$ cat src/rtl/dsp_mac_pipe_if.sv
// Handshake and data bundle for the pipelined multiply-accumulate unit.
// The master side feeds operands and accepts results; the slave side is the MAC.
`timescale 1ns/1ps

interface dsp_mac_pipe_if #(
   parameter int N     = 16,
   parameter int M     = 16,
   parameter int ACC_W = 40
);
   logic             in_valid;
   logic             in_ready;
   logic [N-1:0]     a;
   logic [M-1:0]     b;
   logic             acc_en;
   logic             acc_clr;
   logic             out_valid;
   logic             out_ready;
   logic [ACC_W-1:0] out_acc;
   logic             out_ovf;

   modport master (
      output in_valid, a, b, acc_en, acc_clr, out_ready,
      input  in_ready, out_valid, out_acc, out_ovf
   );

   modport slave (
      input  in_valid, a, b, acc_en, acc_clr, out_ready,
      output in_ready, out_valid, out_acc, out_ovf
   );
endinterface

$ cat src/rtl/dsp_mac_pipe.sv
// Pipelined multiply-accumulate unit. Operands are registered, reduced to a
// carry-save pair, carried through PIPE stages, then resolved and optionally
// accumulated in the final stage. A single advance enable stalls every stage
// when the output is held by downstream backpressure.
`timescale 1ns/1ps

module dsp_mac_pipe #(
   parameter int N      = 16,
   parameter int M      = 16,
   parameter int ACC_W  = 40,
   parameter int SIGNED = 1,
   parameter int PIPE   = 2
) (
   input logic            clk,
   input logic            rst_n,
   dsp_mac_pipe_if.slave  bus
);

   localparam int W = N + M;

   if (ACC_W < N + M) begin : g_acc_w_check
      $error("dsp_mac_pipe: ACC_W must be at least N+M");
   end
   if (PIPE < 1 || PIPE > 3) begin : g_pipe_check
      $error("dsp_mac_pipe: PIPE must be in the range 1..3");
   end

   logic             adv;

   logic [PIPE:0]    st_valid;
   logic [PIPE:0]    st_en;
   logic [PIPE:0]    st_clr;
   logic [N-1:0]     s0_a;
   logic [M-1:0]     s0_b;
   logic [W-1:0]     cs_sum   [1:PIPE];
   logic [W-1:0]     cs_carry [1:PIPE];

   logic [W-1:0]     a_ext;
   logic [W-1:0]     pp;
   logic [W-1:0]     red_sum;
   logic [W-1:0]     red_carry;
   logic [W-1:0]     red_tmp;

   logic [W-1:0]     prod_w;
   logic [ACC_W-1:0] prod_ext;
   logic [ACC_W:0]   sum_full;
   logic             ovf_now;

   logic [ACC_W-1:0] acc_q;
   logic [ACC_W-1:0] out_acc_q;
   logic             out_valid_q;
   logic             out_ovf_q;

   // The whole pipe moves only when the output register is empty or being taken.
   assign adv           = !out_valid_q || bus.out_ready;
   assign bus.in_ready  = adv;
   assign bus.out_valid = out_valid_q;
   assign bus.out_acc   = out_acc_q;
   assign bus.out_ovf   = out_ovf_q;

   // Partial products compressed row by row into a carry-save pair; in signed
   // mode the top row carries negative weight and is negated as ~row + 1, with
   // the +1 seeded into the carry vector.
   always_comb begin
      a_ext     = '0;
      pp        = '0;
      red_tmp   = '0;
      red_sum   = '0;
      red_carry = (SIGNED != 0) ? W'(1) : '0;
      if (SIGNED != 0) a_ext = W'($signed(s0_a));
      else             a_ext = W'(s0_a);
      for (int j = 0; j < M; j++) begin
         pp = s0_b[j] ? (a_ext << j) : '0;
         if ((SIGNED != 0) && (j == M - 1)) pp = ~pp;
         red_tmp   = ((red_sum & red_carry) | (red_sum & pp) | (red_carry & pp)) << 1;
         red_sum   = red_sum ^ red_carry ^ pp;
         red_carry = red_tmp;
      end
   end

   // Resolve the carry-save pair, extend it and form the accumulation sum and its overflow.
   always_comb begin
      prod_w   = cs_sum[PIPE] + cs_carry[PIPE];
      prod_ext = '0;
      if (SIGNED != 0) prod_ext = ACC_W'($signed(prod_w));
      else             prod_ext = ACC_W'(prod_w);
      sum_full = {1'b0, acc_q} + {1'b0, prod_ext};
      if (SIGNED != 0)
         ovf_now = (acc_q[ACC_W-1] == prod_ext[ACC_W-1]) &&
                   (sum_full[ACC_W-1] != acc_q[ACC_W-1]);
      else
         ovf_now = sum_full[ACC_W];
   end

   // Operand capture and carry-save stages, all frozen while the output is stalled.
   always_ff @(posedge clk or negedge rst_n) begin
      if (!rst_n) begin
         st_valid <= '0;
         st_en    <= '0;
         st_clr   <= '0;
         s0_a     <= '0;
         s0_b     <= '0;
         for (int k = 1; k <= PIPE; k++) begin
            cs_sum[k]   <= '0;
            cs_carry[k] <= '0;
         end
      end else if (adv) begin
         st_valid[0] <= bus.in_valid;
         st_en[0]    <= bus.acc_en;
         st_clr[0]   <= bus.acc_clr;
         s0_a        <= bus.a;
         s0_b        <= bus.b;
         for (int k = 1; k <= PIPE; k++) begin
            st_valid[k] <= st_valid[k-1];
            st_en[k]    <= st_en[k-1];
            st_clr[k]   <= st_clr[k-1];
         end
         cs_sum[1]   <= red_sum;
         cs_carry[1] <= red_carry;
         for (int k = 2; k <= PIPE; k++) begin
            cs_sum[k]   <= cs_sum[k-1];
            cs_carry[k] <= cs_carry[k-1];
         end
      end
   end

   // Final stage: pass-through, restart or accumulate, with a sticky overflow flag.
   always_ff @(posedge clk or negedge rst_n) begin
      if (!rst_n) begin
         out_valid_q <= 1'b0;
         out_acc_q   <= '0;
         out_ovf_q   <= 1'b0;
         acc_q       <= '0;
      end else if (adv) begin
         out_valid_q <= st_valid[PIPE];
         if (st_valid[PIPE]) begin
            if (!st_en[PIPE]) begin
               out_acc_q <= prod_ext;
            end else if (st_clr[PIPE]) begin
               acc_q     <= prod_ext;
               out_acc_q <= prod_ext;
               out_ovf_q <= 1'b0;
            end else begin
               acc_q     <= sum_full[ACC_W-1:0];
               out_acc_q <= sum_full[ACC_W-1:0];
               out_ovf_q <= out_ovf_q | ovf_now;
            end
         end
      end
   end

endmodule
$ cat src/flat_wrapper.sv
// flat-port wrapper written by rule: the top's interface ports become plain ports
module dsp_mac_pipe_flat 
#(
   parameter int N      = 16,
   parameter int M      = 16,
   parameter int ACC_W  = 40,
   parameter int SIGNED = 1,
   parameter int PIPE   = 2
)
  (clk, rst_n, bus_in_valid, bus_a, bus_b, bus_acc_en, bus_acc_clr, bus_out_ready, bus_in_ready, bus_out_valid, bus_out_acc, bus_out_ovf);
  dsp_mac_pipe_if #(.N(N), .M(M), .ACC_W(ACC_W)) bus_i ();
  input logic clk;
  input logic rst_n;
  input wire logic [$bits(bus_i.in_valid)-1:0] bus_in_valid;
  input wire logic [$bits(bus_i.a)-1:0] bus_a;
  input wire logic [$bits(bus_i.b)-1:0] bus_b;
  input wire logic [$bits(bus_i.acc_en)-1:0] bus_acc_en;
  input wire logic [$bits(bus_i.acc_clr)-1:0] bus_acc_clr;
  input wire logic [$bits(bus_i.out_ready)-1:0] bus_out_ready;
  output wire logic [$bits(bus_i.in_ready)-1:0] bus_in_ready;
  output wire logic [$bits(bus_i.out_valid)-1:0] bus_out_valid;
  output wire logic [$bits(bus_i.out_acc)-1:0] bus_out_acc;
  output wire logic [$bits(bus_i.out_ovf)-1:0] bus_out_ovf;
  assign bus_i.in_valid = bus_in_valid;
  assign bus_i.a = bus_a;
  assign bus_i.b = bus_b;
  assign bus_i.acc_en = bus_acc_en;
  assign bus_i.acc_clr = bus_acc_clr;
  assign bus_i.out_ready = bus_out_ready;
  assign bus_in_ready = bus_i.in_ready;
  assign bus_out_valid = bus_i.out_valid;
  assign bus_out_acc = bus_i.out_acc;
  assign bus_out_ovf = bus_i.out_ovf;
  dsp_mac_pipe #(.N(N), .M(M), .ACC_W(ACC_W), .SIGNED(SIGNED), .PIPE(PIPE)) u_core (.clk(clk), .rst_n(rst_n), .bus(bus_i));
endmodule
$ cat config.mk
export PLATFORM = asap7
export DESIGN_NAME = dsp_mac_pipe_flat
export DESIGN_NICKNAME = d
export VERILOG_FILES = /design/src/rtl/dsp_mac_pipe_if.sv /design/src/rtl/dsp_mac_pipe.sv /design/src/flat_wrapper.sv
export SDC_FILE = /design/constraint.sdc
export NUM_CORES = 1
export LEC_CHECK = 0
export BUFFER_PORTS_ARGS = -buffer_cell BUFx2_ASAP7_75t_R
export CAP_MARGIN = 20
export CORE_MARGIN = 1.5
export CORE_UTILIZATION = 40
export CORNER = BC
export CTS_BUF_LIST = BUFx16f_ASAP7_75t_R
export DETAILED_ROUTE_END_ITERATION = 12
export SYNTH_ARGS = -nofsm -noshare
export SYNTH_HDL_FRONTEND = slang
export SYNTH_SLANG_ARGS = --single-unit
$ cat constraint.sdc
# times in ps, capacitances in fF
create_clock -name clk -period 784 [get_ports clk]
set_input_delay 156.8 -clock clk [delete_from_list [all_inputs] [get_ports clk]]
set_output_delay 156.8 -clock clk [all_outputs]
set_load 5 [all_outputs]
$ cat asap7_excerpts/config.mk
# From asap7/config.mk (excerpt)
# The design's config.mk overrides what is set with ?=.
export DONT_USE_CELLS          = *x1p*_ASAP7* *xp*_ASAP7*
export DONT_USE_CELLS          += SDF* ICG*
export PLACE_DENSITY ?= 0.60
export MIN_ROUTING_LAYER       ?= M2
export MIN_CLK_ROUTING_LAYER   ?= M4
export MAX_ROUTING_LAYER       ?= M7
$ cat asap7_excerpts/tech.lef
# From asap7/lef/asap7_tech_1x_201209.lef (excerpt)
LAYER M1
  TYPE ROUTING ;
  DIRECTION VERTICAL ;
  PITCH 0.036 ;
  WIDTH 0.018 ;
END M1
LAYER M2
  TYPE ROUTING ;
  DIRECTION HORIZONTAL ;
  WIDTH 0.018 ;
  PITCH 0.045 0.036 ;
END M2
LAYER M3
  TYPE ROUTING ;
  DIRECTION VERTICAL ;
  PITCH 0.036 ;
  WIDTH 0.018 ;
END M3
LAYER M4
  TYPE ROUTING ;
  DIRECTION HORIZONTAL ;
  PITCH 0.048 ;
  WIDTH 0.024 ;
END M4
LAYER M5
  TYPE ROUTING ;
  DIRECTION VERTICAL ;
  PITCH 0.048 ;
  WIDTH 0.024 ;
END M5
LAYER M6
  TYPE ROUTING ;
  DIRECTION HORIZONTAL ;
  PITCH 0.064 ;
  WIDTH 0.032 ;
END M6
LAYER M7
  TYPE ROUTING ;
  DIRECTION VERTICAL ;
  PITCH 0.064 ;
  WIDTH 0.032 ;
  TYPE ROUTING ;
  DIRECTION VERTICAL ;
END M7
# From asap7/lef/asap7sc7p5t_28_R_1x_220121a.lef (excerpt)
SITE asap7sc7p5t
  CLASS CORE ;
  SIZE 0.054 BY 0.270 ;
END asap7sc7p5t
$ cat asap7_excerpts/setRC.tcl
# From asap7/setRC.tcl (excerpt)
# kohm/um and fF/um, for estimates until the routed wires are extracted.
set_layer_rc -layer M2 -resistance 4.62311E-02 -capacitance 1.84542E-01
set_layer_rc -layer M3 -resistance 3.63251E-02 -capacitance 1.53955E-01
set_layer_rc -layer M4 -resistance 2.03083E-02 -capacitance 1.89434E-01
set_layer_rc -layer M5 -resistance 1.93005E-02 -capacitance 1.71593E-01
set_layer_rc -layer M6 -resistance 1.18619E-02 -capacitance 1.76146E-01
set_layer_rc -layer M7 -resistance 1.25311E-02 -capacitance 1.47030E-01
set_wire_rc -signal -resistance 3.23151E-02 -capacitance 1.73323E-01
set_wire_rc -clock -resistance 5.13971E-02 -capacitance 1.44549E-01
$ cat asap7_excerpts/cells.lib
/* Parts of the Liberty data used for synthesis and timing (excerpt, values as in the source).
   Cells: for some kinds of gate, the type with the most total area after synthesis of the first
   run. Some cells of the worst setup path after synthesis of the first run are included. Some of
   that path's arcs have their delay table, in full. Of an arc's conditions, only those that set its
   delay on the path are kept. All files have the units and conditions of the first. Other cells,
   attributes and tables are omitted. */
/* asap7/lib/NLDM/asap7sc7p5t_SIMPLE_RVT_FF_nldm_211120.lib.gz */
library (asap7sc7p5t_SIMPLE_RVT_FF_nldm_250407) {
  delay_model : table_lookup;
  capacitive_load_unit (1,ff);
  leakage_power_unit : "1pW";
  time_unit : "1ps";
  voltage_unit : "1V";
  input_threshold_pct_fall : 50;
  input_threshold_pct_rise : 50;
  nom_temperature : 0;
  nom_voltage : 0.77;
  output_threshold_pct_fall : 50;
  output_threshold_pct_rise : 50;
  slew_lower_threshold_pct_fall : 10;
  slew_lower_threshold_pct_rise : 10;
  slew_upper_threshold_pct_fall : 90;
  slew_upper_threshold_pct_rise : 90;
  operating_conditions (FF_0.77_0) {
    process : 1;
    temperature : 0;
    voltage : 0.77;
  }
  lu_table_template (delay_template_7x7) {
    variable_1 : input_net_transition;
    variable_2 : total_output_net_capacitance;
  }
  cell (FAx1_ASAP7_75t_R) {
    area : 0.20412;
    cell_leakage_power : 145.43;
    leakage_power () {
      value : 145.43;
    }
    pin (CON) {
      direction : output;
      function : "(!A * !B) + (!A * !CI) + (!B * !CI)";
      timing () {
        related_pin : "CI";
        timing_sense : negative_unate;
        timing_type : combinational;
        when : "(!A * B)";
        cell_rise (delay_template_7x7) {
          index_1 ("5, 10, 20, 40, 80, 160, 320");
          index_2 ("0.72, 1.44, 2.88, 5.76, 11.52, 23.04, 46.08");
          values ( \
            "13.4748, 17.357, 24.9282, 39.8634, 69.5852, 128.93, 247.564", \
            "14.9002, 18.8075, 26.4331, 41.4159, 71.1427, 130.533, 249.192", \
            "17.9819, 21.8717, 29.5052, 44.5427, 74.3594, 133.754, 252.422", \
            "23.0376, 27.7676, 35.8551, 50.8996, 80.7694, 140.195, 258.893", \
            "29.8491, 36.0523, 46.5197, 63.7903, 93.7402, 153.196, 271.911", \
            "39.5308, 47.439, 60.9668, 83.2717, 119.301, 179.353, 298.026", \
            "53.6574, 63.7387, 81.1901, 110.409, 157.159, 230.078, 350.627" \
          );
        }
      }
    }
    pin (SN) {
      direction : output;
      function : "(A * B * !CI) + (A * !B * CI) + (!A * B * CI) + (!A * !B * !CI)";
    }
    pin (A) {
      direction : input;
      capacitance : 2.04328;
    }
    pin (B) {
      direction : input;
      capacitance : 2.24198;
    }
    pin (CI) {
      direction : input;
      capacitance : 1.65129;
    }
  }
  cell (NOR2x1_ASAP7_75t_R) {
    area : 0.08748;
    cell_leakage_power : 45.8729;
    leakage_power () {
      value : 45.8729;
    }
    pin (Y) {
      direction : output;
      function : "(!A * !B)";
      timing () {
        related_pin : "B";
        timing_sense : negative_unate;
        timing_type : combinational;
        cell_fall (delay_template_7x7) {
          index_1 ("5, 10, 20, 40, 80, 160, 320");
          index_2 ("0.72, 1.44, 2.88, 5.76, 11.52, 23.04, 46.08");
          values ( \
            "5.76459, 7.58798, 11.061, 17.8188, 31.1867, 57.8425, 111.108", \
            "7.09374, 9.07232, 12.5792, 19.3799, 32.7821, 59.4597, 112.744", \
            "8.81029, 11.4265, 15.6103, 22.5113, 35.9617, 62.696, 115.993", \
            "11.1162, 14.5169, 20.0074, 28.5541, 42.3803, 69.1332, 122.453", \
            "14.1667, 18.6409, 25.8586, 37.1815, 54.4579, 82.1005, 135.469", \
            "18.2503, 24.149, 33.5791, 48.4299, 71.3225, 106.142, 161.47", \
            "23.5388, 31.4111, 43.8414, 63.4648, 93.5587, 139.744, 209.659" \
          );
        }
      }
    }
    pin (A) {
      direction : input;
      capacitance : 1.08944;
    }
    pin (B) {
      direction : input;
      capacitance : 1.10419;
    }
  }
  cell (XNOR2x2_ASAP7_75t_R) {
    area : 0.16038;
    cell_leakage_power : 154.365;
    leakage_power () {
      value : 154.365;
    }
    pin (Y) {
      direction : output;
      function : "(A * B) + (!A * !B)";
    }
    pin (A) {
      direction : input;
      capacitance : 1.08224;
    }
    pin (B) {
      direction : input;
      capacitance : 1.01434;
    }
  }
}
/* asap7/lib/NLDM/asap7sc7p5t_SEQ_RVT_FF_nldm_220123.lib */
library (asap7sc7p5t_SEQ_RVT_FF_nldm_220123) {
  lu_table_template (delay_template_7x7) {
    variable_1 : input_net_transition;
    variable_2 : total_output_net_capacitance;
  }
  cell (DFFASRHQNx1_ASAP7_75t_R) {
    area : 0.37908;
    leakage_power () {
      value : 190.671;
    }
    pin (QN) {
      direction : output;
      function : "IQN";
      timing () {
        related_pin : "CLK";
        timing_sense : non_unate;
        timing_type : rising_edge;
        cell_fall (delay_template_7x7) {
          index_1 ("5, 10, 20, 40, 80, 160, 320");
          index_2 ("0.72, 1.44, 2.88, 5.76, 11.52, 23.04, 46.08");
          values ( \
            "36.5224, 40.4407, 46.7566, 56.3899, 71.9257, 99.6584, 153.253", \
            "38.0546, 41.9779, 48.2945, 57.9249, 73.4601, 101.169, 154.744", \
            "40.8568, 44.7739, 51.0991, 60.73, 76.2625, 103.966, 157.508", \
            "45.0069, 48.9207, 55.2367, 64.8754, 80.4174, 108.155, 161.747", \
            "50.5199, 54.4289, 60.7485, 70.3828, 85.9414, 113.695, 167.257", \
            "57.7569, 61.6462, 67.9493, 77.5765, 93.1119, 120.851, 174.49", \
            "66.8251, 70.6945, 76.9778, 86.5942, 102.135, 129.85, 183.41" \
          );
        }
      }
    }
    pin (CLK) {
      direction : input;
      capacitance : 0.503152;
    }
    pin (D) {
      direction : input;
      capacitance : 0.623429;
    }
    pin (RESETN) {
      direction : input;
      capacitance : 0.802909;
    }
    pin (SETN) {
      direction : input;
      capacitance : 1.16446;
    }
    ff (IQN,IQNN) {
      clear : "!SETN";
      clocked_on : "CLK";
      next_state : "!D";
      preset : "!RESETN";
    }
  }
}
# == The excerpt's cells in the synthesized netlist of the first run ==
# synth_cell_usage
cell,n,area_um2
DFFASRHQNx1,247,93.633
FAx1,192,39.191
XNOR2x2,108,17.321
NOR2x1,196,17.146
types not in the excerpt (49),1762,161.269
total,2505,328.560

# == Slew, load and delay along the worst setup path after synthesis of the first run ==
# No wires, ideal clock.
# synth_launch
kind,register to register
launch_clk_at_ps,0.0
# synth_arcs
cell,pins,edges,input_transition_ps,load_fF,arc_delay_ps,out_arrival_ps
DFFASRHQNx1,CLK -> QN,rise -> fall,0.0,0.58,34.2,34.2
BUFx2,A -> Y,fall -> fall,13.4,6.80,23.4,57.6
INVx1,A -> Y,fall -> rise,19.8,4.11,19.3,76.8
AND2x2,B -> Y,rise -> rise,28.0,8.38,30.6,107.4
NOR2x1,B -> Y,rise -> fall,28.8,0.65,9.5,116.9
OR3x1,C -> Y,fall -> fall,11.4,0.43,19.8,136.8
OA211x2,B -> Y,fall -> fall,7.1,0.68,24.7,161.5
INVx1,A -> Y,fall -> rise,9.3,2.04,10.2,171.7
FAx1,A -> SN,rise -> fall,14.5,2.24,48.4,220.1
FAx1,B -> CON,fall -> rise,38.9,2.24,33.1,253.2
FAx1,B -> SN,rise -> fall,44.9,2.04,54.4,307.6
FAx1,A -> SN,fall -> fall,41.5,2.04,51.9,359.6
[7 not listed],-,-,-,-,-,-
FAx1,CI -> CON,fall -> rise,33.8,2.24,30.3,537.2
FAx1,CON -> SN,rise -> fall,44.7,0.68,14.0,551.2
INVx1,A -> Y,fall -> rise,25.4,1.65,13.3,564.5
FAx1,CI -> SN,rise -> rise,16.3,1.65,39.9,604.4
FAx1,CI -> SN,rise -> fall,41.5,1.65,48.7,653.1
FAx1,CI -> CON,fall -> rise,36.0,2.24,31.0,684.1
FAx1,CON -> SN,rise -> fall,45.2,0.68,14.1,698.2
INVx1,A -> Y,fall -> rise,25.5,1.65,13.3,711.5
FAx1,CI -> SN,rise -> fall,16.3,0.68,29.0,740.5
INVx1,A -> Y,fall -> rise,22.1,2.24,14.6,755.0
FAx1,B -> SN,rise -> fall,18.5,1.24,36.5,791.6
AOI21x1,A1 -> Y,fall -> rise,30.8,0.62,10.3,801.9
# synth_capture
arrival_ps,801.9
required_time_ps,768.8
path_slack_ps,-33.1

==> reports/metrics.yaml, run 1 <==
wl_um: 5940
period_needed_ps: 801
grt_pass1_vias: 20000
synth_seq_cells: 247
crit_top_cell: "FAx1"
dieHeight_um: 31.7
setup_viol: 5
clock_latency_ps: 58
syn_avg_cell_area_um2: 0.131
slew_headroom: 0.00951
r2r_cells: 26
gr-total-overflow: 0
track_usage: 0.0719
synthDistinctLibCells: 53
yosysMostFrequentCell: "INVx1"
crit_family: "adder cells"
grt_start_max_net_pins: 141
place_hpwl_um: 4580
syn_to_final_growth_pct: 8.13
finalClockSkew_ps: 6.18
ys_seq_area_frac: 0.285
drc: 0
io_buffers: 80
clockRootBuffer: "BUFx16f"
cp.required_ps: 824
r2r_start: "u_core.s0_a[13]"
synth_common_cells: "INVx1, DFFASRHQNx1, NOR2x1"
gp_congestion: 0.553
dieArea_um2: 1000
holdBufCountCts: 0
postRouteAntennaNets: 0
worst_hold_path.endpoint: "u_core.cs_sum[21]"
rsz0062_at_grt: "yes"
wire_per_inst_um: 1.96
vias_per_cell: 6.99
drive_gt1_frac: 0.335
r2r_end: "u_core.cs_sum[47]"
synth_area_leaders: "DFFASRHQNx1, FAx1, XNOR2x2"
ioPinCount: 81
grt_pass1_wl_um: 9920
synth_top_area_share: 0.285
status: "finished with violations"
cp-end-kind: "register"
rows: 105
fin_nets: 2985
syn_area_um2: 329
min_path_type: "register to register"
diodes: 0
drv_cap: 0
fp.dieW_um: 31.7
hold_violations: 0
fin_crit_sh: 1.02
path_clk_slew_ps: 13
critPathMaxFanout: 5
wl_m4_um: 375
cp_num_buf_inv: 9
start_util: 0.405
instances_no_fill: 3027
nFillCells: 4151
routed.top_layer: "M5"
placed_cells: 2987
synth_flop_cell: "DFFASRHQNx1"
async_flop_share: 1.00
hold_path_depth: 1
synthesis.instances: 2505
r2r_setup_slack_ps: -17
slowest_delay_ps: 56
cts_tree: "done"
drt_iter0_drc: 682
synth_area_leader_cell: "DFFASRHQNx1"
clock-sinks: 247
critical_path_class: "register to register"
fmax_mhz: 1250
h-tree-depth: 1
core_um2: 811
min-delay-start: "u_core.cs_sum[53]"
critPathSlowestCell: "DFFASRHQNx1"
setup_slack_ps: -17.3
m3_length_um: 3030
vias: 21100
start_kind: "register"
cts_buffers: 17
worstPathArrival_ps: 842
ys_warn_count: 1
cts_buffer_depth: 3
drv_slew: 0
dr.pass1.iters: 4
worst_pin_slew_ps: 317
violations: "setup timing"
pre_cts_ws_ps: -35.4
routedLengthm2_um: 2460
-- worst max path at each step --
| stage | endpoint | cells past startpoint | startpoint | slack (ps) |
|---|---|---|---|---|
| 2_1_floorplan | u_core.cs_sum[47] | 24 | u_core.s0_b[0] | -17 |
| 3_3_place_gp | u_core.cs_sum[47] | 27 | u_core.s0_a[14] | -34 |
| 3_5_place_dp | u_core.cs_sum[47] | 26 | u_core.s0_a[13] | -35 |
| 4_1_cts | u_core.cs_sum[48] | 27 | u_core.s0_a[14] | -29 |
| 5_1_grt | u_core.cs_sum[47] | 27 | u_core.s0_a[14] | -55 |
| 6_report | u_core.cs_sum[47] | 26 | u_core.s0_a[13] | -17 |
-- state kept, by name, summed over array words and instances, names as in the netlist --
name                  count
u_core.s0_b              16
u_core.acc_q             40
u_core.cs_sum            62
u_core.bus.out_ovf        1
u_core.bus.out_acc       40
u_core.cs_carry          62
u_core.bus.out_valid      1
u_core.st_valid           3
u_core.st_clr             3
u_core.st_en              3
u_core.s0_a              16
-- repair_timing --
item / in CTS / in global routing
endpoints found under the hold margin: 0 / 0
pin swaps: 36 / 19
setup buffers: 6 / 3
gates resized for setup: 12 / 3
endpoints found under the setup margin: 12 / 13
-- layout by cell type (no fill, tap or decap), drive strengths merged, types with 15 or more instances in the layout --
master and n:
INV 317, DFFASRHQN 247, TIEHI 247, NOR2 196, FA 192, AND2 190
AO21 181, BUF 168, OR2 158, XNOR2 114, AOI21 110, NAND2 106
OA21 95, AND3 60, OR3 50, MAJ 45, XOR2 44, OA211 43
OAI21 35, OR4 26, AO221 25, AO222 15
-- routing by layer --
layer  vias to the layer above  track usage
M1                        7975            -
M2                       12400        0.179
M3                         705        0.150
M4                          56       0.0119
M5                           0      0.00673
M6                           0            0
M7                           -            0
-- layout make-up --
| class | count | area, µm² | area share |
|---|---|---|---|
| clock buffer | 17 | 5.45 | 0.0153 |
| clock inverter | 11 | 1.55 | 0.00435 |
| inverter | 309 | 13.6 | 0.0384 |
| multi-input combinational | 1782 | 209 | 0.588 |
| sequential | 247 | 93.6 | 0.264 |
| tap | 263 | 7.67 | 0.0216 |
| tie | 247 | 10.8 | 0.0304 |
| timing repair buffer | 151 | 13.7 | 0.0385 |
-- stage by stage --
stage | hold slack [ps] | instance area (µm²) | setup TNS (ps) | utilization
floorplan | 37.2 | 340 | -19.2 | -
global placement | 38.6 | 346 | -92.2 | 0.426
detailed placement | 38.7 | 346 | -146 | 0.426
CTS | 36.5 | 354 | -120 | 0.436
global route | 36.0 | 355 | -454 | 0.438
finish | 35.8 | 355 | -50.5 | 0.438
-- kinds of logic (layout without fill, tap and decap cells) --
family / count (synthesis) / in the layout / synth area share
DFF: 247 / 247 / 0.285
xor gates and xnor gates: 158 / 158 / 0.0774
other: 1 / 247 / 0.000133
adders and majority gates: 237 / 237 / 0.137
and+or+nand+nor: 812 / 812 / 0.221
buffers and inverters: 475 / 488 / 0.0803
AOI/OAI and AO/OA: 575 / 575 / 0.199
Power of run 1 is not shown: default switching activity piles up to over one toggle a cycle in this logic, so the estimate is an artifact.
==> run 2: changes to the inputs <==
--- a/config.mk
+++ b/config.mk
@@ -12,6 +12,7 @@
 export CORNER = BC
 export CTS_BUF_LIST = BUFx16f_ASAP7_75t_R
 export DETAILED_ROUTE_END_ITERATION = 12
+export SLEW_MARGIN = 20
 export SYNTH_ARGS = -nofsm -noshare
 export SYNTH_HDL_FRONTEND = slang
 export SYNTH_SLANG_ARGS = --single-unit
==> constraint.sdc (replaced) <==
# times in ps, capacitances in fF
create_clock -name clk -period 1010 [get_ports clk]
set_input_delay 101 -clock clk [delete_from_list [all_inputs] [get_ports clk]]
set_output_delay 101 -clock clk [all_outputs]
set_load 5 [all_outputs]
==> run 2 against run 1 <==
Against the previous run: the flow now finishes without violations; sequential share of layout area up 0.48 points; sequential cell count did not move; register-to-register slack gained 140 ps; via count is 0.64% lower; global-route usage is essentially flat; utilization decreased by 0.78 points; cell area is 1.8% lower; die area unchanged; clock skew grew 0.98 ps; critical path depth is the same; largest cell class unchanged.
==> reports/metrics.yaml, run 2 (synthesis gave the netlist of run 1 again) <==
vias: 21000
ctsResizeCount: 0
cts_buffer_depth: 3
status: "complete, no violations"
start_util: 0.405
grt_start_max_net_pins: 121
setup_slack_ps: 127
fmax_mhz: 1130
clock_latency_ps: 59
worst_hold_slack_ps: 34.5
fin_nets: 2927
drv_slew: 0
final_cell_mix: "INVx1, DFFASRHQNx1, TIEHIx1"
syn_to_final_growth_pct: 6.21
fp.dieW_um: 31.7
drive_gt1_frac: 0.319
finalClockSkew_ps: 7.16
cp-end-kind: "register"
crit_top_cell: "FAx1"
h-tree-depth: 1
slowest_delay_ps: 57
place_area_um2: 341
cp.required_ps: 1052
rows: 105
fin_crit_sh: 0.874
start_kind: "register"
track_usage: 0.0716
tns_ps: 0
dr.pass1.iters: 4
hold_violations: 0
layout_commonest_cell: "INVx1"
wire_per_inst_um: 2.01
pre_cts_ws_ps: 120
cts_tree: "done"
holdBufCountCts: 0
clockRootBuffer: "BUFx16f"
place_hpwl_um: 4570
critPathSlowestCell: "FAx1"
ioPinCount: 81
postLayoutCellArea_um2: 349
diodes: 0
cts_buffers: 16
grt_pass1_wl_um: 9880
dieHeight_um: 31.7
drv_cap: 0
gp_congestion: 0.573
clock-sinks: 247
drt_iter0_drc: 494
core_um2: 811
worst_pin_slew_ps: 214
path_clk_slew_ps: 15
min_path_type: "register to register"
drc: 0
period_needed_ps: 883
gr-total-overflow: 0
worstPathArrival_ps: 925
critPathMaxFanout: 26
wl_um: 5960
setup_viol: 0
grt_pass1_vias: 19900
cts_setup_buffers: 0
io_buffers: 80
top_regs: "u_core.cs_carry: 62 flops, u_core.cs_sum: 62 flops"
slew_headroom: 0.330
vias_per_cell: 7.07
postRouteAntennaNets: 0
rsz0062_at_grt: "no"
critical_path_class: "register to register"
dieArea_um2: 1000
==> run 2: changes by cell type in the layout (fill, tap and decap cells not counted), moves of 2 or more <==
cell    delta
AND2x4     -3
INVx4      +3
BUFx3     -47
NOR2x2     -2
INVx1      +3
NOR2x1     +2
INVx2      -8
BUFx6f     -8
AND2x2     +3
INVx5      +2
==> run 2: final timing paths <==
kind / end / cells past startpoint / startpoint / slack, ps
max: u_core.cs_sum[47] / 26 / u_core.s0_b[2] / 127
min: u_core.cs_carry[20] / 1 / u_core.cs_carry[52] / 34
max reg2reg: u_core.cs_sum[47] / 26 / u_core.s0_b[2] / 127
min reg2reg: u_core.cs_carry[20] / 1 / u_core.cs_carry[52] / 34
max in group asynchronous: u_core.cs_sum[24] / 3 / rst_n / 814
min in group asynchronous: u_core.acc_q[4] / 1 / rst_n / 48
==> run 2: final cells by class <==
class	instances	area [µm²]
clock buffers	17	5.45
clock inverters	11	1.47
fillers	4088	462
inverters	309	13.6
multi-input cells	1782	209
flip-flops and latches	247	93.6
well taps	263	7.67
tie cells	247	10.8
repair buffers	94	7.80
==> run 2: metrics by stage <==
| step | instances | util |
|---|---|---|
| floorplan | 2751 | - |
| finish | 2970 | 0.430 |
| global route | 2970 | 0.430 |
| global placement | 2940 | 0.421 |
| detailed placement | 2940 | 0.421 |
| CTS | 2968 | 0.429 |
==> run 2: critical path, delay by kind of cell, from the launching register on <==
| kind | cells | cell delay [ps] |
|---|---|---|
| AOI/OAI and AO/OA | 2 | 36 |
| buffers and inverters | 8 | 141 |
| DFF | 1 | 40 |
| adders and majority gates | 13 | 581 |
| and+or+nand+nor | 3 | 66 |
==> run 2: routing by layer <==
metal / routed length (µm) / track usage / share of wire
M7: 0 / 0 / 0
M6: 0 / 0 / 0
M5: 105 / 0.00879 / 0.018
M4: 372 / 0.0103 / 0.062
M3: 3020 / 0.149 / 0.51
M2: 2470 / 0.178 / 0.41
Power of run 2 is left out for the same reason.
